## config.mk

```make
export PLATFORM = asap7
export DESIGN_NAME = div_scheduler_flat
export DESIGN_NICKNAME = d
export VERILOG_FILES = /design/src/rtl/div_scheduler_if.sv /design/src/rtl/div_scheduler.sv /design/src/flat_wrapper.sv
export SDC_FILE = /design/constraint.sdc
export NUM_CORES = 1
export LEC_CHECK = 0
export BUFFER_PORTS_ARGS = -buffer_cell BUFx3_ASAP7_75t_R
export CAP_MARGIN = 15
export CORE_MARGIN = 1
export CORE_UTILIZATION = 45
export CORNER = TC
export DETAILED_ROUTE_END_ITERATION = 7
export GPL_TIMING_DRIVEN = 1
export PLACE_DENSITY_LB_ADDON = 0.08
export SKIP_LAST_GASP = 1
export SYNTH_ARGS = -nofsm -noshare
export SYNTH_HDL_FRONTEND = slang
export SYNTH_SLANG_ARGS = --single-unit
```

## constraint.sdc

```tcl
# times in ps, capacitances in fF
create_clock -name clk -period 1210 [get_ports clk]
set_input_delay 181.5 -clock clk [delete_from_list [all_inputs] [get_ports clk]]
set_output_delay 181.5 -clock clk [all_outputs]
set_load 0.5 [all_outputs]
```

## src/rtl/div_scheduler_if.sv

```systemverilog
// Request/result bundle between the per-thread ALUs and the shared divider.
// Handshake: a thread holds req[i] with stable intent until done[i] pulses for one
// cycle; result is valid only while a done bit is high; busy/grant_id describe the
// divide currently in flight.
interface div_scheduler_if #(
  parameter int THREADS   = 4,
  parameter int DATA_BITS = 8
);
  localparam int ID_W = $clog2(THREADS);

  logic [THREADS-1:0]           req;
  logic [THREADS*DATA_BITS-1:0] rs;
  logic [THREADS*DATA_BITS-1:0] rt;
  logic [THREADS-1:0]           done;
  logic [DATA_BITS-1:0]         result;
  logic                         busy;
  logic [ID_W-1:0]              grant_id;

  modport master (
    output req, rs, rt,
    input  done, result, busy, grant_id
  );

  modport slave (
    input  req, rs, rt,
    output done, result, busy, grant_id
  );
endinterface

```

## src/rtl/div_scheduler.sv

```systemverilog
// Shared iterative signed divider with a round-robin scheduler: one restoring
// divide in flight at a time, one quotient bit per cycle, result on a shared bus.
module div_scheduler #(
  parameter int THREADS   = 4,
  parameter int DATA_BITS = 8
) (
  input  logic             clk,
  input  logic             reset,
  div_scheduler_if.slave   bus,
  output logic [1:0]       dbg_state
);

  localparam int ID_W  = $clog2(THREADS);
  localparam int CNT_W = $clog2(DATA_BITS);
  localparam logic [ID_W-1:0]  LAST_INIT = ID_W'(THREADS - 1);
  localparam logic [ID_W:0]    THREADS_W = (ID_W + 1)'(THREADS);
  localparam logic [CNT_W-1:0] CNT_LAST  = CNT_W'(DATA_BITS - 1);

  typedef enum logic [1:0] {
    IDLE = 2'd0,
    ITER = 2'd1,
    FIX  = 2'd2,
    DONE = 2'd3
  } state_t;

  state_t state, next_state;

  logic [ID_W-1:0]      last, gid, win;
  logic                 found;
  logic [DATA_BITS-1:0] rs_arr [THREADS];
  logic [DATA_BITS-1:0] rt_arr [THREADS];
  logic [DATA_BITS-1:0] rs_win, rt_win;
  logic                 rt_zero;
  logic [DATA_BITS-1:0] rem, quo, dvs;
  logic                 sign;
  logic [CNT_W-1:0]     cnt;
  logic [DATA_BITS:0]   shifted, diff;
  logic                 qbit;
  logic [THREADS-1:0]   done_r;
  logic [DATA_BITS-1:0] result_r;

  function automatic logic [DATA_BITS-1:0] mag(input logic [DATA_BITS-1:0] x);
    // Two's-complement negate of the most negative value wraps to itself, which
    // read as unsigned is exactly its magnitude.
    return x[DATA_BITS-1] ? -x : x;
  endfunction

  function automatic logic [THREADS-1:0] onehot(input logic [ID_W-1:0] i);
    logic [THREADS-1:0] v;
    v    = '0;
    v[i] = 1'b1;
    return v;
  endfunction

  always_comb begin
    for (int t = 0; t < THREADS; t++) begin
      rs_arr[t] = bus.rs[t*DATA_BITS +: DATA_BITS];
      rt_arr[t] = bus.rt[t*DATA_BITS +: DATA_BITS];
    end
  end

  // Round-robin: scan from last+1 upward, wrapping, first requester wins.
  always_comb begin
    logic [ID_W:0] sum;
    found = 1'b0;
    win   = '0;
    sum   = '0;
    for (int k = 1; k <= THREADS; k++) begin
      sum = {1'b0, last} + (ID_W + 1)'(k);
      if (sum >= THREADS_W) sum = sum - THREADS_W;
      if (!found && bus.req[sum[ID_W-1:0]]) begin
        found = 1'b1;
        win   = sum[ID_W-1:0];
      end
    end
  end

  assign rs_win  = rs_arr[win];
  assign rt_win  = rt_arr[win];
  assign rt_zero = (rt_win == '0);

  // Borrow out of the trial subtraction decides the quotient bit.
  assign shifted = {rem, quo[DATA_BITS-1]};
  assign diff    = shifted - {1'b0, dvs};
  assign qbit    = ~diff[DATA_BITS];

  always_ff @(posedge clk or negedge reset) begin
    if (!reset) state <= IDLE;
    else        state <= next_state;
  end

  always_comb begin
    next_state = state;
    case (state)
      IDLE: if (found) next_state = rt_zero ? DONE : ITER;
      ITER: if (cnt == CNT_LAST) next_state = FIX;
      FIX:  next_state = DONE;
      DONE: next_state = IDLE;
      default: next_state = IDLE;
    endcase
  end

  always_ff @(posedge clk or negedge reset) begin
    if (!reset) begin
      last     <= LAST_INIT;
      gid      <= '0;
      rem      <= '0;
      quo      <= '0;
      dvs      <= '0;
      sign     <= 1'b0;
      cnt      <= '0;
      done_r   <= '0;
      result_r <= '0;
    end else begin
      done_r <= '0;
      case (state)
        IDLE: begin
          if (found) begin
            gid  <= win;
            last <= win;
            sign <= rs_win[DATA_BITS-1] ^ rt_win[DATA_BITS-1];
            quo  <= mag(rs_win);
            dvs  <= mag(rt_win);
            rem  <= '0;
            cnt  <= '0;
            if (rt_zero) begin
              result_r <= '1;
              done_r   <= onehot(win);
            end
          end
        end
        ITER: begin
          rem <= qbit ? diff[DATA_BITS-1:0] : shifted[DATA_BITS-1:0];
          quo <= {quo[DATA_BITS-2:0], qbit};
          cnt <= cnt + CNT_W'(1);
        end
        FIX: begin
          result_r <= sign ? -quo : quo;
          done_r   <= onehot(gid);
        end
        default: ;
      endcase
    end
  end

  assign bus.done     = done_r;
  assign bus.result   = result_r;
  assign bus.busy     = (state != IDLE);
  assign bus.grant_id = gid;
  assign dbg_state    = state;

endmodule

```

## src/flat_wrapper.sv

```systemverilog
// flat-port wrapper written by rule: the top's interface ports become plain ports
module div_scheduler_flat 
#(
  parameter int THREADS   = 4,
  parameter int DATA_BITS = 8
)
  (clk, reset, dbg_state, bus_req, bus_rs, bus_rt, bus_done, bus_result, bus_busy, bus_grant_id);
  div_scheduler_if #(.THREADS(THREADS), .DATA_BITS(DATA_BITS)) bus_i ();
  input  logic clk;
  input  logic reset;
  output logic [1:0] dbg_state;
  input wire logic [$bits(bus_i.req)-1:0] bus_req;
  input wire logic [$bits(bus_i.rs)-1:0] bus_rs;
  input wire logic [$bits(bus_i.rt)-1:0] bus_rt;
  output wire logic [$bits(bus_i.done)-1:0] bus_done;
  output wire logic [$bits(bus_i.result)-1:0] bus_result;
  output wire logic [$bits(bus_i.busy)-1:0] bus_busy;
  output wire logic [$bits(bus_i.grant_id)-1:0] bus_grant_id;
  assign bus_i.req = bus_req;
  assign bus_i.rs = bus_rs;
  assign bus_i.rt = bus_rt;
  assign bus_done = bus_i.done;
  assign bus_result = bus_i.result;
  assign bus_busy = bus_i.busy;
  assign bus_grant_id = bus_i.grant_id;
  div_scheduler #(.THREADS(THREADS), .DATA_BITS(DATA_BITS)) u_core (.clk(clk), .reset(reset), .bus(bus_i), .dbg_state(dbg_state));
endmodule
```

## asap7_excerpts/config.mk

```make
# Excerpt of asap7/config.mk
# A value set with ?= is a default, which the design's own settings replace.
export DONT_USE_CELLS          = *x1p*_ASAP7* *xp*_ASAP7*
export DONT_USE_CELLS          += SDF* ICG*
export MIN_ROUTING_LAYER       ?= M2
export MIN_CLK_ROUTING_LAYER   ?= M4
export MAX_ROUTING_LAYER       ?= M7
```

## asap7_excerpts/tech.lef

```lef
# Excerpt of asap7/lef/asap7_tech_1x_201209.lef
LAYER M2
  TYPE ROUTING ;
  DIRECTION HORIZONTAL ;
  WIDTH 0.018 ;
  PITCH 0.045 0.036 ;
END M2
LAYER M3
  TYPE ROUTING ;
  DIRECTION VERTICAL ;
  PITCH 0.036 ;
  WIDTH 0.018 ;
END M3
LAYER M4
  TYPE ROUTING ;
  DIRECTION HORIZONTAL ;
  PITCH 0.048 ;
  WIDTH 0.024 ;
END M4
LAYER M5
  TYPE ROUTING ;
  DIRECTION VERTICAL ;
  PITCH 0.048 ;
  WIDTH 0.024 ;
END M5
LAYER M6
  TYPE ROUTING ;
  DIRECTION HORIZONTAL ;
  PITCH 0.064 ;
  WIDTH 0.032 ;
END M6
LAYER M7
  TYPE ROUTING ;
  DIRECTION VERTICAL ;
  PITCH 0.064 ;
  WIDTH 0.032 ;
  TYPE ROUTING ;
  DIRECTION VERTICAL ;
END M7
# Excerpt of asap7/lef/asap7sc7p5t_28_R_1x_220121a.lef
SITE asap7sc7p5t
  CLASS CORE ;
  SIZE 0.054 BY 0.270 ;
END asap7sc7p5t
```

## asap7_excerpts/setRC.tcl

```tcl
# Excerpt of asap7/setRC.tcl
# kohm/um and fF/um, for estimates until the routed wires are extracted.
set_layer_rc -layer M2 -resistance 4.62311E-02 -capacitance 1.84542E-01
set_layer_rc -layer M3 -resistance 3.63251E-02 -capacitance 1.53955E-01
set_layer_rc -layer M4 -resistance 2.03083E-02 -capacitance 1.89434E-01
set_layer_rc -layer M5 -resistance 1.93005E-02 -capacitance 1.71593E-01
set_layer_rc -layer M6 -resistance 1.18619E-02 -capacitance 1.76146E-01
set_layer_rc -layer M7 -resistance 1.25311E-02 -capacitance 1.47030E-01
set_wire_rc -signal -resistance 3.23151E-02 -capacitance 1.73323E-01
set_wire_rc -clock -resistance 5.13971E-02 -capacitance 1.44549E-01
```

## asap7_excerpts/cells.lib

```liberty
/* An excerpt, not the whole library; the values are those that the flow read. It holds, for a
   selection of cell families, the type with the most instances after synthesis of run 1. It also
   covers part of the worst setup path after synthesis of run 1. Some of that path's arcs have their
   delay table, in full. Of an arc's conditions, only those that set its delay on the path are kept.
   All files have the units and conditions of the first. Other cells, attributes and tables are
   omitted. */
/* asap7/lib/NLDM/asap7sc7p5t_AO_RVT_TT_nldm_211120.lib.gz */
library (asap7sc7p5t_AO_RVT_TT_nldm_211120) {
  delay_model : table_lookup;
  capacitive_load_unit (1,ff);
  leakage_power_unit : "1pW";
  time_unit : "1ps";
  voltage_unit : "1V";
  input_threshold_pct_fall : 50;
  input_threshold_pct_rise : 50;
  nom_temperature : 25;
  nom_voltage : 0.7;
  output_threshold_pct_fall : 50;
  output_threshold_pct_rise : 50;
  slew_lower_threshold_pct_fall : 10;
  slew_lower_threshold_pct_rise : 10;
  slew_upper_threshold_pct_fall : 90;
  slew_upper_threshold_pct_rise : 90;
  operating_conditions (PVT_0P7V_25C) {
    process : 1;
    temperature : 25;
    voltage : 0.7;
  }
  lu_table_template (delay_template_7x7_x1) {
    variable_1 : input_net_transition;
    variable_2 : total_output_net_capacitance;
  }
  cell (AO21x1_ASAP7_75t_R) {
    area : 0.08748;
    leakage_power () {
      value : 121.333;
    }
    pin (Y) {
      direction : output;
      function : "(A1 * A2) + (B)";
    }
    pin (A1) {
      direction : input;
      capacitance : 0.556025;
      rise_capacitance : 0.556025;
      fall_capacitance : 0.547479;
    }
    pin (A2) {
      direction : input;
      capacitance : 0.57002;
      rise_capacitance : 0.57002;
      fall_capacitance : 0.56961;
    }
    pin (B) {
      direction : input;
      capacitance : 0.570737;
      rise_capacitance : 0.56451;
      fall_capacitance : 0.570737;
    }
  }
  cell (AOI221x1_ASAP7_75t_R) {
    area : 0.20412;
    pin (Y) {
      direction : output;
      function : "(!A1 * !B1 * !C) + (!A1 * !B2 * !C) + (!A2 * !B1 * !C) + (!A2 * !B2 * !C)";
      timing () {
        related_pin : "C";
        timing_sense : negative_unate;
        timing_type : combinational;
        when : "(A1 * !A2 * B1 * !B2)";
        cell_rise (delay_template_7x7_x1) {
          index_1 ("5, 10, 20, 40, 80, 160, 320");
          index_2 ("0.72, 1.44, 2.88, 5.76, 11.52, 23.04, 46.08");
          values ( \
            "12.5464, 16.8114, 25.219, 41.8632, 75.1432, 141.64, 274.608", \
            "13.8615, 18.1556, 26.5795, 43.2508, 76.5586, 142.99, 275.928", \
            "16.8698, 21.1048, 29.4143, 46.2969, 79.5048, 145.958, 278.784", \
            "21.4078, 26.682, 35.8034, 52.5599, 85.8069, 152.369, 285.122", \
            "27.1031, 34.0933, 46.0855, 64.9328, 98.0815, 164.162, 297.181", \
            "34.0366, 43.3223, 59.2175, 83.7297, 123, 188.711, 322.268", \
            "41.8675, 54.2952, 75.1662, 108.242, 159.337, 238.98, 371.789" \
          );
        }
      }
    }
    pin (A1) {
      direction : input;
      capacitance : 0.882277;
      rise_capacitance : 0.86557;
      fall_capacitance : 0.882277;
    }
    pin (A2) {
      direction : input;
      capacitance : 0.835462;
      rise_capacitance : 0.826787;
      fall_capacitance : 0.835462;
    }
    pin (B1) {
      direction : input;
      capacitance : 0.88196;
      rise_capacitance : 0.869518;
      fall_capacitance : 0.88196;
    }
    pin (B2) {
      direction : input;
      capacitance : 0.841105;
      rise_capacitance : 0.8349;
      fall_capacitance : 0.841105;
    }
    pin (C) {
      direction : input;
      capacitance : 0.869254;
      rise_capacitance : 0.869254;
      fall_capacitance : 0.868518;
    }
  }
}
/* asap7/lib/NLDM/asap7sc7p5t_INVBUF_RVT_TT_nldm_220122.lib.gz */
library (asap7sc7p5t_INVBUF_RVT_TT_nldm_211120) {
  lu_table_template (delay_template_7x7_x1) {
    variable_1 : input_net_transition;
    variable_2 : total_output_net_capacitance;
  }
  cell (BUFx2_ASAP7_75t_R) {
    area : 0.0729;
    leakage_power () {
      value : 136.426;
    }
    pin (Y) {
      direction : output;
      function : "A";
    }
    pin (A) {
      direction : input;
      capacitance : 0.534279;
      rise_capacitance : 0.534279;
      fall_capacitance : 0.53423;
    }
  }
  cell (BUFx3_ASAP7_75t_R) {
    area : 0.08748;
    pin (Y) {
      direction : output;
      function : "A";
      timing () {
        related_pin : "A";
        timing_sense : positive_unate;
        timing_type : combinational;
        cell_fall (delay_template_7x7_x1) {
          index_1 ("5, 10, 20, 40, 80, 160, 320");
          index_2 ("1.44, 2.88, 5.76, 11.52, 23.04, 46.08, 92.16");
          values ( \
            "16.6395, 18.8667, 22.6254, 29.2754, 41.9648, 67.0208, 116.975", \
            "18.3329, 20.5664, 24.3236, 30.9962, 43.6936, 68.7655, 118.733", \
            "22.0225, 24.2364, 27.9728, 34.4761, 47.1618, 72.2073, 122.171", \
            "28.2286, 30.5576, 34.4179, 41.1153, 53.6814, 78.6843, 128.637", \
            "36.802, 39.3076, 43.3931, 50.3196, 63.009, 88.0221, 137.98", \
            "48.5232, 51.374, 55.7983, 62.9923, 75.8811, 100.929, 150.946", \
            "64.3952, 67.6884, 72.6856, 80.5673, 93.6845, 118.575, 168.232" \
          );
        }
      }
    }
    pin (A) {
      direction : input;
      capacitance : 0.62959;
      rise_capacitance : 0.62959;
      fall_capacitance : 0.629566;
    }
  }
  cell (INVx1_ASAP7_75t_R) {
    area : 0.04374;
    leakage_power () {
      value : 51.1588;
    }
    pin (Y) {
      direction : output;
      function : "!A";
    }
    pin (A) {
      direction : input;
      capacitance : 0.619928;
      rise_capacitance : 0.619928;
      fall_capacitance : 0.619647;
    }
  }
}
/* asap7/lib/NLDM/asap7sc7p5t_OA_RVT_TT_nldm_211120.lib.gz */
library (asap7sc7p5t_OA_RVT_TT_nldm_211120) {
  lu_table_template (delay_template_7x7_x1) {
    variable_1 : input_net_transition;
    variable_2 : total_output_net_capacitance;
  }
  cell (OA211x2_ASAP7_75t_R) {
    area : 0.11664;
    pin (Y) {
      direction : output;
      function : "(A1 * B * C) + (A2 * B * C)";
      timing () {
        related_pin : "C";
        timing_sense : positive_unate;
        timing_type : combinational;
        when : "(A1 * A2 * B)";
        cell_fall (delay_template_7x7_x1) {
          index_1 ("5, 10, 20, 40, 80, 160, 320");
          index_2 ("1.44, 2.88, 5.76, 11.52, 23.04, 46.08, 92.16");
          values ( \
            "37.0058, 41.0607, 47.5157, 58.1901, 77.7215, 115.512, 190.652", \
            "38.6479, 42.7264, 49.1665, 59.8445, 79.4002, 117.215, 192.336", \
            "42.104, 46.1781, 52.5883, 63.3702, 82.926, 120.724, 195.861", \
            "49.774, 53.8421, 60.2916, 71.0875, 90.6308, 128.458, 203.58", \
            "64.0913, 68.2256, 74.6866, 85.4773, 104.973, 142.811, 217.838", \
            "86.499, 91.0953, 98.195, 109.334, 129.061, 166.855, 241.953", \
            "118.42, 123.889, 131.769, 143.737, 163.894, 201.632, 276.585" \
          );
        }
      }
    }
    pin (A1) {
      direction : input;
      capacitance : 0.488092;
      rise_capacitance : 0.483123;
      fall_capacitance : 0.488092;
    }
    pin (A2) {
      direction : input;
      capacitance : 0.516908;
      rise_capacitance : 0.516651;
      fall_capacitance : 0.516908;
    }
    pin (B) {
      direction : input;
      capacitance : 0.393812;
      rise_capacitance : 0.393812;
      fall_capacitance : 0.387549;
    }
    pin (C) {
      direction : input;
      capacitance : 0.404454;
      rise_capacitance : 0.404454;
      fall_capacitance : 0.395856;
    }
  }
  cell (OA21x2_ASAP7_75t_R) {
    area : 0.10206;
    leakage_power () {
      value : 177.822;
    }
    pin (Y) {
      direction : output;
      function : "(A1 * B) + (A2 * B)";
    }
    pin (A1) {
      direction : input;
      capacitance : 0.554684;
      rise_capacitance : 0.547145;
      fall_capacitance : 0.554684;
    }
    pin (A2) {
      direction : input;
      capacitance : 0.584891;
      rise_capacitance : 0.583924;
      fall_capacitance : 0.584891;
    }
    pin (B) {
      direction : input;
      capacitance : 0.572654;
      rise_capacitance : 0.572654;
      fall_capacitance : 0.565111;
    }
  }
}
/* asap7/lib/NLDM/asap7sc7p5t_SEQ_RVT_TT_nldm_220123.lib */
library (asap7sc7p5t_SEQ_RVT_TT_nldm_220123) {
  cell (DFFASRHQNx1_ASAP7_75t_R) {
    area : 0.37908;
    leakage_power () {
      value : 288.555;
    }
    pin (QN) {
      direction : output;
      function : "IQN";
    }
    pin (CLK) {
      direction : input;
      capacitance : 0.462899;
      rise_capacitance : 0.462899;
      fall_capacitance : 0.461096;
    }
    pin (D) {
      direction : input;
      capacitance : 0.561679;
      rise_capacitance : 0.561679;
      fall_capacitance : 0.558755;
    }
    pin (RESETN) {
      direction : input;
      capacitance : 0.73979;
      rise_capacitance : 0.73979;
      fall_capacitance : 0.737324;
    }
    pin (SETN) {
      direction : input;
      capacitance : 1.07945;
      rise_capacitance : 1.07724;
      fall_capacitance : 1.07945;
    }
    ff (IQN,IQNN) {
      clear : "!SETN";
      clocked_on : "CLK";
      next_state : "!D";
      preset : "!RESETN";
    }
  }
}
```

; ---- Cells and area after synthesis of run 1, for the excerpt's cell types
[synth_cell_usage]
columns = cell, count, total_area_um2
row1 = DFFASRHQNx1, 46, 17.438
row2 = INVx1, 39, 1.706
row3 = AO21x1, 37, 3.237
row4 = OA21x2, 31, 3.164
row5 = OA211x2, 29, 3.383
row6 = BUFx2, 23, 1.677
row7 = BUFx3, 2, 0.175
row8 = AOI221x1, 1, 0.204
row9 = types not in the excerpt (28), 186, 21.972
row10 = total, 394, 52.955

; ---- Slew, load and delay along the worst setup path after synthesis of run 1
; Ideal clock, no wire load.
[synth_path_start]
path_type = input to register
port_arrival_ps = 181.5
[synth_path_arcs]
columns = cell, pins, edge_in_out, in_slew_ps, load_cap_fF, arc_delay_ps
row1 = INVx1, A to Y, fall to rise, 0.0, 3.37, 15.8
row2 = OA31x2, A2 to Y, rise to rise, 31.5, 5.74, 44.6
row3 = OAI21x1, B to Y, rise to fall, 32.0, 3.92, 26.0
row4 = BUFx3, A to Y, fall to fall, 36.1, 5.29, 32.5
row5 = AO221x1, B1 to Y, fall to fall, 17.1, 0.57, 29.3
row6 = OA21x2, B to Y, fall to fall, 11.5, 1.48, 19.3
row7 = OR5x1, E to Y, fall to fall, 12.1, 1.51, 51.8
row8 = OR3x1, B to Y, fall to fall, 22.1, 2.19, 38.1
row9 = OA211x2, C to Y, fall to fall, 21.7, 0.87, 41.1
row10 = AOI221x1, C to Y, fall to rise, 13.6, 0.56, 14.0
[synth_capture]
arrival_ps = 494.0
required_ps = 1181.7
setup_slack_ps = 687.7

==> results of run 1 <==
[layout make-up]
type,instances,area [um^2],share of cell area (%)
Clock inverter,3,0.248,0.390
Inverter,39,1.71,2.69
Clock buffer,5,0.510,0.804
Timing Repair Buffer,86,7.52,11.9
Sequential cell,46,17.4,27.5
Tie cell,46,2.01,3.17
Multi-Input combinational cell,282,31.8,50.0
Tap cell,78,2.27,3.58
[registers in the layout, indices dropped and copies added, names as in the netlist]
signal	cells
u_core.dbg_state	2
u_core.cnt	3
u_core.last	2
u_core.dvs	8
u_core.rem	8
u_core.sign	1
u_core.quo	8
u_core.bus.result	8
u_core.bus.done	4
u_core.bus.grant_id	2
[power by group through the flow]
stage | combinational, mW | sequential (mW) | clock, mW
global route | 0.259 | 0.0988 | 0.0258
detailed placement | 0.246 | 0.0986 | 0
global placement | 0.244 | 0.0983 | 0
finish | 0.246 | 0.0971 | 0.0244
CTS | 0.246 | 0.0971 | 0.0247
floorplan | 0.224 | 0.0919 | 0
[stage by stage]
step | instances | util, % | hold slack (ps) | power (mW)
5_1_grt | 585 | 55.8 | 58.1 | 0.383
3_3_place_gp | 577 | 55.2 | 57.0 | 0.342
4_1_cts | 585 | 55.8 | 56.2 | 0.368
2_1_floorplan | 439 | - | 55.2 | 0.316
6_report | 585 | 55.8 | 56.3 | 0.367
3_5_place_dp | 577 | 55.2 | 57.3 | 0.345
[cell usage after synthesis, drive strengths merged]
master	count	area (um^2)
AND4	2	0.204
NOR2	6	0.583
FA	4	0.816
XOR2	4	0.642
TIEHI	1	0.0437
XNOR2	19	3.05
AO221	17	2.48
AOI21	5	0.583
INV	39	1.71
OR5	1	0.117
OA211	29	3.38
OA21	31	3.16
BUF	26	2.00
AO21	37	3.24
AO33	1	0.146
NAND3	2	0.321
AND3	20	1.75
OR3	6	0.525
OA31	1	0.219
AOI221	1	0.204
AND2	18	1.57
OA22	1	0.146
AOI22	9	1.31
DFFASRHQN	46	17.4
OR2	9	0.787
AO32	9	1.05
MAJ	4	0.525
OAI21	13	1.52
NAND2	21	1.84
AOI211	2	0.350
OR4	5	0.525
OAI22	5	0.729
[logic make-up after synthesis]
family | share of synthesized area, %
AND/OR/NAND/NOR | 15.5
buffers and inverters | 6.99
XOR/XNOR | 6.97
other | 0.0826
AO/OA/AOI/OAI | 35.0
adder cells (fa/ha/maj) | 2.53
flip-flops | 32.9
[per-layer routing]
layer	wire [um]	up-vias	GRT usage, %
M7	0	-	0
M6	0	0	0
M5	25	0	1.72
M4	132	29	3.96
M3	503	235	14.6
M2	443	2290	19.7
M1	-	1599	-
[path summary, 6_finish.rpt]
check | end | cells past startpoint | slack, ps
worst max-delay path | u_core.quo[6] | 10 | 638
worst min-delay path | u_core.bus.result[7] | 1 | 56
worst max register to register | u_core.quo[6] | 9 | 651
worst min register to register | u_core.bus.result[7] | 1 | 56
max in group asynchronous | u_core.last[1] | 1 | 1017
min in group asynchronous | u_core.bus.grant_id[1] | 1 | 132
[cell usage in the layout (no fill, tap or decap), types with 2 or more instances in the layout]
| master | n |
|---|---|
| AO21x1 | 37 |
| OAI21x1 | 13 |
| BUFx3 | 86 |
| AND4x1 | 2 |
| AND2x2 | 18 |
| AO221x1 | 17 |
| INVx1 | 39 |
| TIEHIx1 | 46 |
| NAND3x1 | 2 |
| AOI211x1 | 2 |
| OAI22x1 | 5 |
| NOR2x1 | 5 |
| MAJx2 | 4 |
| INVx4 | 2 |
| XOR2x2 | 4 |
| OR3x1 | 6 |
| AO32x1 | 9 |
| NAND2x1 | 21 |
| BUFx4 | 5 |
| OA21x2 | 31 |
| AOI21x1 | 5 |
| DFFASRHQNx1 | 46 |
| AND3x1 | 20 |
| AOI22x1 | 9 |
| OA211x2 | 29 |
| FAx1 | 4 |
| XNOR2x2 | 19 |
| OR4x1 | 4 |
| OR2x2 | 9 |
==> reports/results.tsv, run 1 <==
stage	metric	value	unit
power	internal power	0.210	mW
synthesis	YS warnings	1	
finish	Layout Nets	580	
detailed_routing	drt pass-1 iters	4	
worst_hold_path	worst min path class	reg2reg	
global_route	vias in the first global route	3826	
clock_tree	H-tree depth	2	
run	max-capacitance violation count	0	
power	Sw Ratio	42.7	%
finish	Inserted Diodes	0	
synthesis	Yosys reg bits	46	
worst_hold_path	Hold Startpoint	u_core.bus.result[7]	
clock_tree	CTS Buf Count	5	
place	gpl congestion	0.542	
power	Clk pwr share	6.6	%
outcome	status	complete, no violations	
place	HPWL after DPL	889	um
worst_setup_path	Crit. Startpoint	bus_req[0]	
worst_setup_path	Max FO, Critical Path	34	
global_route	Total Routing Usage GR	8.10	%
finish	Layout area overhead	19.9	%
timing	fmax	1.75	GHz
worst_setup_path	Critical Path RT	1249	ps
worst_setup_path	RR Startpoint	u_core.last[1]	
floorplan	Initial Utilization	46.6	%
worst_setup_path	Worst Setup End Kind	flip-flop	
floorplan	I/O pins	87	
detailed_routing	Wirelength per Cell	1.89	um
timing	setup TNS	0	ps
detailed_routing	ANT nets after route	0	
clock_tree	CTS tree	done	
place	Place WS	579	ps
timing	RSZ-0062 raised after global routing	no	
clock_tree	# hold bufs at CTS	0	
synthesis	Seq/Total Area, Yosys	32.9	%
synthesis	Syn Inst Count	394	
clock_tree	Skew-Pair Late Insertion Delay	59	ps
floorplan	Die Height	12.8	um
place	placed cell areas	62.7	um^2
worst_setup_path	crit-path cells	BUFx3, INVx1, OA31x2, OAI21x1, AO221x1, OA21x2, OR5x1, OR3x1, OA211x2, AOI221x1	
global_route	largest net degree at the start of global routing	47	
timing	minimum clock period	572	ps
clock_tree	Max clock buf depth	2	
worst_setup_path	CP peak stage delay	90	ps
floorplan	Die Footprint	165	um^2
synthesis	Mapped Avg Cell Area	0.134	um^2
detailed_routing	vias	4153	
clock_tree	Clock Sinks	46	
worst_setup_path	Slowest-stage cell, CP	OAI21x1	
power	Leak Pwr	44.4	nW
floorplan	Die X	12.8	um
power	PD cells	5780	nW/um^2
power	Seq pwr share	26.4	%
power	Gate power share	66.9	%
global_route	total gr overflow	0	
worst_setup_path	crit path DAT	610	ps
place	port bufs	86	
worst_setup_path	largest delay contributor family on the critical path	compound AO/OA/AOI/OAI gates	
finish	Filler cells	635	
timing	Clock Skews	4.90	ps
finish	fin area	63.5	um^2
clock_tree	postcts setup bufs	0	
floorplan	core area	114	um^2
timing	Slew Limit Fails	0	
detailed_routing	drt total wl	1100	um
detailed_routing	vias per cell	7.10	
timing	Relative slew margins	32.7	%
worst_setup_path	CP Class	in2reg	
power	peak supply drop	2.36	mV
detailed_routing	Iter 0 DRT Violations	136	
synthesis	post-synth cell types	36	
worst_setup_path	crit start category	primary input	
floorplan	floorplan row count	39	
clock_tree	Worst-path clk slew	29	ps
timing	final worst slack	638	ps
timing	Final Hold Viols	0	
detailed_routing	DRC violations left	0	
finish	share of layout cells above drive strength 1	42.0	%
timing	Final setup viols	0	
timing	worst slew pin tran	215	ps
timing	Final period util	47.2	%
worst_setup_path	worst path bufs/invs	2	
global_route	global-route wire length before repair	1800	um
power	P_sw	0.157	mW
clock_tree	Resized Gates After CTS	0	
clock_tree	clk root buf	BUFx4	
synthesis	Synth Cell Area	53.0	um^2
(Power assumes the default switching activity.)
==> run 2, diff against run 1 <==
==> constraint.sdc (replaced) <==
# times in ps, capacitances in fF
create_clock -name clk -period 476 [get_ports clk]
set_input_delay 71.4 -clock clk [delete_from_list [all_inputs] [get_ports clk]]
set_output_delay 71.4 -clock clk [all_outputs]
set_load 0.5 [all_outputs]
==> run 2 against run 1 <==
Against the previous run: total power rose to 2.6 times the previous value; first-iteration DRC count fell by 15%; die area did not move.
==> reports/results.tsv, run 2 (synthesis gave the netlist of run 1 again) <==
stage	metric	value	unit	change
clock_tree	CTS Buf Count	5		unchanged
finish	fin area	64.9	um^2	+2.2%
detailed_routing	vias per cell	7.03		-1.0%
finish	Filler cells	649		+2.2%
detailed_routing	vias	4209		+1.3%
global_route	global-route wire length before repair	1880	um	+4.6%
worst_setup_path	Max FO, Critical Path	6		-82%
timing	fmax	2.16	GHz	
floorplan	I/O pins	87		unchanged
worst_setup_path	Critical Path RT	530	ps	-718 ps
timing	setup TNS	0	ps	unchanged
timing	Relative slew margins	54.0	%	+21 points
timing	Final period util	97.1	%	
clock_tree	Worst-path clk slew	27	ps	about the same
floorplan	Die Height	12.8	um	unchanged
timing	Final setup viols	0		unchanged
finish	Layout Nets	594		+2.4%
finish	commonest non-fill, non-tap cells in the layout	BUFx3 (99), DFFASRHQNx1 (46), TIEHIx1 (46)		
power	peak supply drop	5.51	mV	+130%
detailed_routing	drt total wl	1150	um	+4.0%
timing	Clock Skews	4.10	ps	-0.803 ps
floorplan	Initial Utilization	46.6	%	unchanged
detailed_routing	DRC violations left	0		unchanged
place	port bufs	86		unchanged
detailed_routing	Iter 0 DRT Violations	116		-15%
clock_tree	Skew-Pair Late Insertion Delay	59	ps	about the same
place	placed cell areas	63.9	um^2	+1.8%
finish	Multi-input gate area	31.8	um^2	unchanged
timing	minimum clock period	462	ps	
floorplan	floorplan row count	39		unchanged
floorplan	Die Footprint	165	um^2	unchanged
timing	Slew Limit Fails	0		unchanged
floorplan	core area	114	um^2	unchanged
clock_tree	Clock Sinks	46		unchanged
floorplan	Die X	12.8	um	unchanged
outcome	status	complete, no violations		
timing	Final Hold Viols	0		unchanged
clock_tree	clk root buf	BUFx4		
worst_setup_path	crit path DAT	517	ps	-94 ps
clock_tree	H-tree depth	2		unchanged
worst_setup_path	CP Class	reg2reg		
worst_hold_path	worst min path class	in2async		
detailed_routing	drt pass-1 iters	4		unchanged
place	Place WS	13.2	ps	-566 ps
finish	Layout area overhead	22.5	%	
timing	worst slew pin tran	147	ps	-68.2 ps
run	max-capacitance violation count	0		unchanged
clock_tree	CTS tree	done		
timing	RSZ-0062 raised after global routing	no		
global_route	Total Routing Usage GR	8.58	%	+0.48 points
finish	commonest non-fill, non-tap cell in the layout	BUFx3		
global_route	largest net degree at the start of global routing	47		unchanged
power	PD cells	14900	nW/um^2	+160%
detailed_routing	Wirelength per Cell	1.92	um	+1.6%
worst_setup_path	crit start category	flip-flop		
global_route	vias in the first global route	3874		+1.3%
place	gpl congestion	0.542		about the same
global_route	total gr overflow	0		unchanged
clock_tree	# hold bufs at CTS	0		unchanged
finish	register area	17.4	um^2	unchanged
place	HPWL after DPL	911	um	+2.5%
detailed_routing	ANT nets after route	0		unchanged
worst_setup_path	Worst Setup End Kind	flip-flop		
clock_tree	Max clock buf depth	2		unchanged
finish	Inserted Diodes	0		unchanged
power	Leak Pwr	46.5	nW	+4.7%
finish	share of layout cells above drive strength 1	43.6	%	+1.6 points
timing	final worst slack	13.6	ps	-625 ps
## run 2: critical path: stages (launching register included)
cell and delay [ps]:
DFFASRHQNx1 71, INVx1 22, AND2x2 26, FAx1 24
FAx1 35, INVx1 16, MAJx2 30, MAJx2 28
MAJx2 30, AO221x1 39, AO21x1 42, NAND3x1 26
XNOR2x2 37, AO32x1 31
## run 2: metal layers
layer  part of all wire, %  GRT usage [%]  wire [um]
M7                       0              0          0
M2                      40           21.1        455
M5                     3.0           2.37         34
M3                      45           15.3        522
M4                      12           3.70        137
M6                       0              0          0
## run 2: through the flow
step                      hold slack [ps]  power [mW]  std cells  util [%]
after CTS                            30.4       0.968        598      56.9
after floorplan                      44.7       0.804        439         -
after global placement               56.9       0.893        590      56.2
after detailed placement             57.5       0.899        590      56.2
final                                24.2       0.967        599      57.1
after global routing                 26.0        1.01        599      57.1
## run 2: worst paths after layout
kind | end | startpoint | cells past startpoint | slack, ps
hold reg to reg | u_core.bus.result[7] | u_core.bus.result[7] | 1 | 56
hold / removal | u_core.bus.grant_id[1] | reset | 1 | 24
setup reg to reg | u_core.rem[0] | u_core.dvs[0] | 13 | 14
min in group clk | u_core.bus.result[7] | u_core.bus.result[7] | 1 | 56
max in group asynchronous | u_core.last[0] | reset | 1 | 389
setup / recovery | u_core.rem[0] | u_core.dvs[0] | 13 | 14
## run 2: layout make-up
cell class	count	share of cell area, %
Sequential cell	46	26.9
Inverter	39	2.63
Tie cell	46	3.10
Timing Repair Buffer	100	13.6
Clock inverter	1	0.157
Multi-Input combinational cell	282	49.0
Clock buffer	7	1.21
Tap cell	78	3.50
## run 2: where the power goes
part / switching [mW] / internal, mW
registers: 0.0574 / 0.182
logic: 0.309 / 0.347
clock network: 0.0393 / 0.0313
## run 2: what timing repair did
| item | in CTS | in global routing |
|---|---|---|
| setup endpoints to repair | 0 | 2 |
| endpoints found under the hold margin | 0 | 0 |
| setup buffers | 0 | 1 |
| resized for setup | 0 | 0 |
==> run 3, diff against run 2 <==
--- a/config.mk
+++ b/config.mk
@@ -7,7 +7,8 @@
 export LEC_CHECK = 0
 export BUFFER_PORTS_ARGS = -buffer_cell BUFx3_ASAP7_75t_R
 export CAP_MARGIN = 15
-export CORE_MARGIN = 1
+export CORE_ASPECT_RATIO = 1.75
+export CORE_MARGIN = 1.2
 export CORE_UTILIZATION = 45
 export CORNER = TC
 export DETAILED_ROUTE_END_ITERATION = 7
==> run 3 against run 2 <==
Against the previous run: count of clock-buffer cells in the layout decreased by 1; via count is 0.26% higher; cell area rose by 1.0%; setup slack gained 6.2 ps; clock skew about the same; highest routed layer unchanged.
==> reports/results.tsv, run 3 (synthesis gave the netlist of run 1 again) <==
stage	metric	value	unit	change
worst_hold_path	worst min path class	in2async		
worst_setup_path	Critical Path RT	528	ps	-2 ps
detailed_routing	vias per cell	6.75		-3.9%
worst_setup_path	Max FO, Critical Path	6		unchanged
clock_tree	CTS tree	done		
detailed_routing	drt total wl	1180	um	+2.8%
timing	Final Hold Viols	0		unchanged
global_route	total gr overflow	0		unchanged
worst_setup_path	most frequent CP cell	MAJx2		
worst_setup_path	largest delay contributor family on the critical path	adder cells		
power	Leak Pwr	46.2	nW	-0.60%
worst_setup_path	CP peak stage delay	65	ps	-5 ps
finish	commonest non-fill, non-tap cells in the layout	BUFx3 (102), DFFASRHQNx1 (46), TIEHIx1 (46)		
floorplan	Initial Utilization	46.3	%	-0.31 points
power	PD cells	14600	nW/um^2	-1.7%
clock_tree	Skew-Pair Late Insertion Delay	57	ps	about the same
power	total power	0.960	mW	-0.68%
power	peak supply drop	2.77	mV	-50%
global_route	grt M4 use	3.02	%	-0.68 points
place	port bufs	86		unchanged
worst_setup_path	crit start category	flip-flop		
timing	Final setup viols	0		unchanged
detailed_routing	drt pass-1 iters	4		unchanged
finish	share of layout cells above drive strength 1	43.6	%	unchanged
clock_tree	postcts setup bufs	0		unchanged
finish	commonest non-fill, non-tap cell in the layout	BUFx3		
finish	Core Util, Final	57.3	%	+0.21 points
detailed_routing	ANT nets after route	0		unchanged
worst_setup_path	RR Startpoint	u_core.dvs[0]		
finish	Filler cells	667		+2.8%
worst_setup_path	CP Class	reg2reg		
finish	Multi-input gate area	31.8	um^2	unchanged
global_route	GR Layer Usage M3	18.2	%	+2.9 points
finish	Inserted Diodes	0		unchanged
global_route	Total Routing Usage GR	8.21	%	-0.37 points
timing	fmax	2.19	GHz	+1.4%
finish	fin area	65.6	um^2	+1.0%
finish	Layout Nets	596		+0.34%
place	placed cell areas	64.9	um^2	+1.6%
global_route	GRT busiest layer	M3		
finish	Layout area overhead	23.8	%	
detailed_routing	vias	4220		+0.26%
global_route	M2 Track Usage GR	15.5	%	-5.5 points
outcome	status	complete, no violations		
worst_setup_path	Slowest-stage cell, CP	DFFASRHQNx1		
worst_setup_path	Worst path depth	13		unchanged
global_route	global-route wire length before repair	1920	um	+2.3%
timing	worst slew pin tran	147	ps	-0.604 ps
run	max-capacitance violation count	0		unchanged
detailed_routing	DRC violations left	0		unchanged
timing	Clock Skews	4.14	ps	+0.0427 ps
floorplan	Die Footprint	178	um^2	+7.6%
place	gpl congestion	0.563		+3.9%
floorplan	Die X	10.6	um	-17%
place	Place WS	18.5	ps	+5.37 ps
clock_tree	H-tree depth	2		unchanged
worst_setup_path	Crit. Startpoint	u_core.dvs[0]		
worst_setup_path	worst path bufs/invs	2		unchanged
timing	Slew Limit Fails	0		unchanged
detailed_routing	Wirelength per Cell	1.89	um	-1.5%
global_route	vias in the first global route	4047		+4.5%
timing	final worst slack	19.9	ps	+6.23 ps
worst_setup_path	Worst Reg-to-Reg Cells	13		unchanged
floorplan	floorplan row count	52		+33%
place	HPWL after DPL	945	um	+3.8%
clock_tree	Worst-path clk slew	25	ps	-2 ps
timing	RSZ-0062 raised after global routing	no		
floorplan	I/O pins	87		unchanged
finish	register area	17.4	um^2	unchanged
global_route	largest net degree at the start of global routing	47		unchanged
timing	minimum clock period	456	ps	-6.23 ps
clock_tree	Clock Sinks	46		unchanged
timing	Relative slew margins	54.2	%	+0.19 points
clock_tree	Resized Gates After CTS	0		unchanged
detailed_routing	Iter 0 DRT Violations	117		+0.86%
clock_tree	CTS Buf Count	5		unchanged
timing	Final period util	95.8	%	-1.3 points
worst_setup_path	crit path DAT	509	ps	-8 ps
clock_tree	Max clock buf depth	2		unchanged
worst_setup_path	crit-path cells	INVx1, AND2x2, FAx1, FAx1, INVx1, MAJx2, MAJx2, MAJx2, AO221x1, NAND3x1, AND3x1, XNOR2x2, AO32x1		
worst_setup_path	Worst Setup End Kind	flip-flop		
clock_tree	# hold bufs at CTS	0		unchanged
floorplan	core area	114	um^2	+0.67%
floorplan	Die Height	16.8	um	+30%
worst_setup_path	R2R setup slack	20	ps	+6 ps
clock_tree	clk root buf	BUFx4		
timing	setup TNS	0	ps	unchanged
-- run 3: per-stage QoR --
| step | hold slack (ps) | std cells |
|---|---|---|
| after floorplan | 44.7 | 439 |
| after global placement | 56.8 | 619 |
| after detailed placement | 57.3 | 619 |
| after CTS | 32.7 | 625 |
| after global routing | 31.9 | 625 |
| final | 30.5 | 625 |
-- run 3: per-layer routing --
layer	share of wire [%]	wire length, um
M5	4.6	54
M6	0	0
M3	53	630
M7	0	0
M2	33	394
M4	8.6	101
-- run 3: report_power, final --
| part | switching [mW] | leakage, nW | total [mW] | internal, mW |
|---|---|---|---|---|
| combinational | 0.309 | 37.4 | 0.659 | 0.350 |
| clock | 0.0344 | 0.836 | 0.0606 | 0.0262 |
| sequential | 0.0579 | 7.94 | 0.240 | 0.183 |
-- run 3: final cells by class --
| cell class | count | area share [%] |
|---|---|---|
| Multi-Input combinational cell | 282 | 48.5 |
| Sequential cell | 46 | 26.6 |
| Timing Repair Buffer | 102 | 13.6 |
| Tap cell | 104 | 4.63 |
| Tie cell | 46 | 3.07 |
| Inverter | 39 | 2.60 |
| Clock buffer | 6 | 1.05 |
-- run 3: final timing paths --
| check | endpoint |
|---|---|
| setup / recovery | u_core.rem[6] |
| hold / removal | u_core.bus.result[0] |
| setup reg to reg | u_core.rem[6] |
| hold reg to reg | u_core.bus.result[4] |
| max in group asynchronous | u_core.last[1] |
| min in group clk | u_core.bus.result[4] |
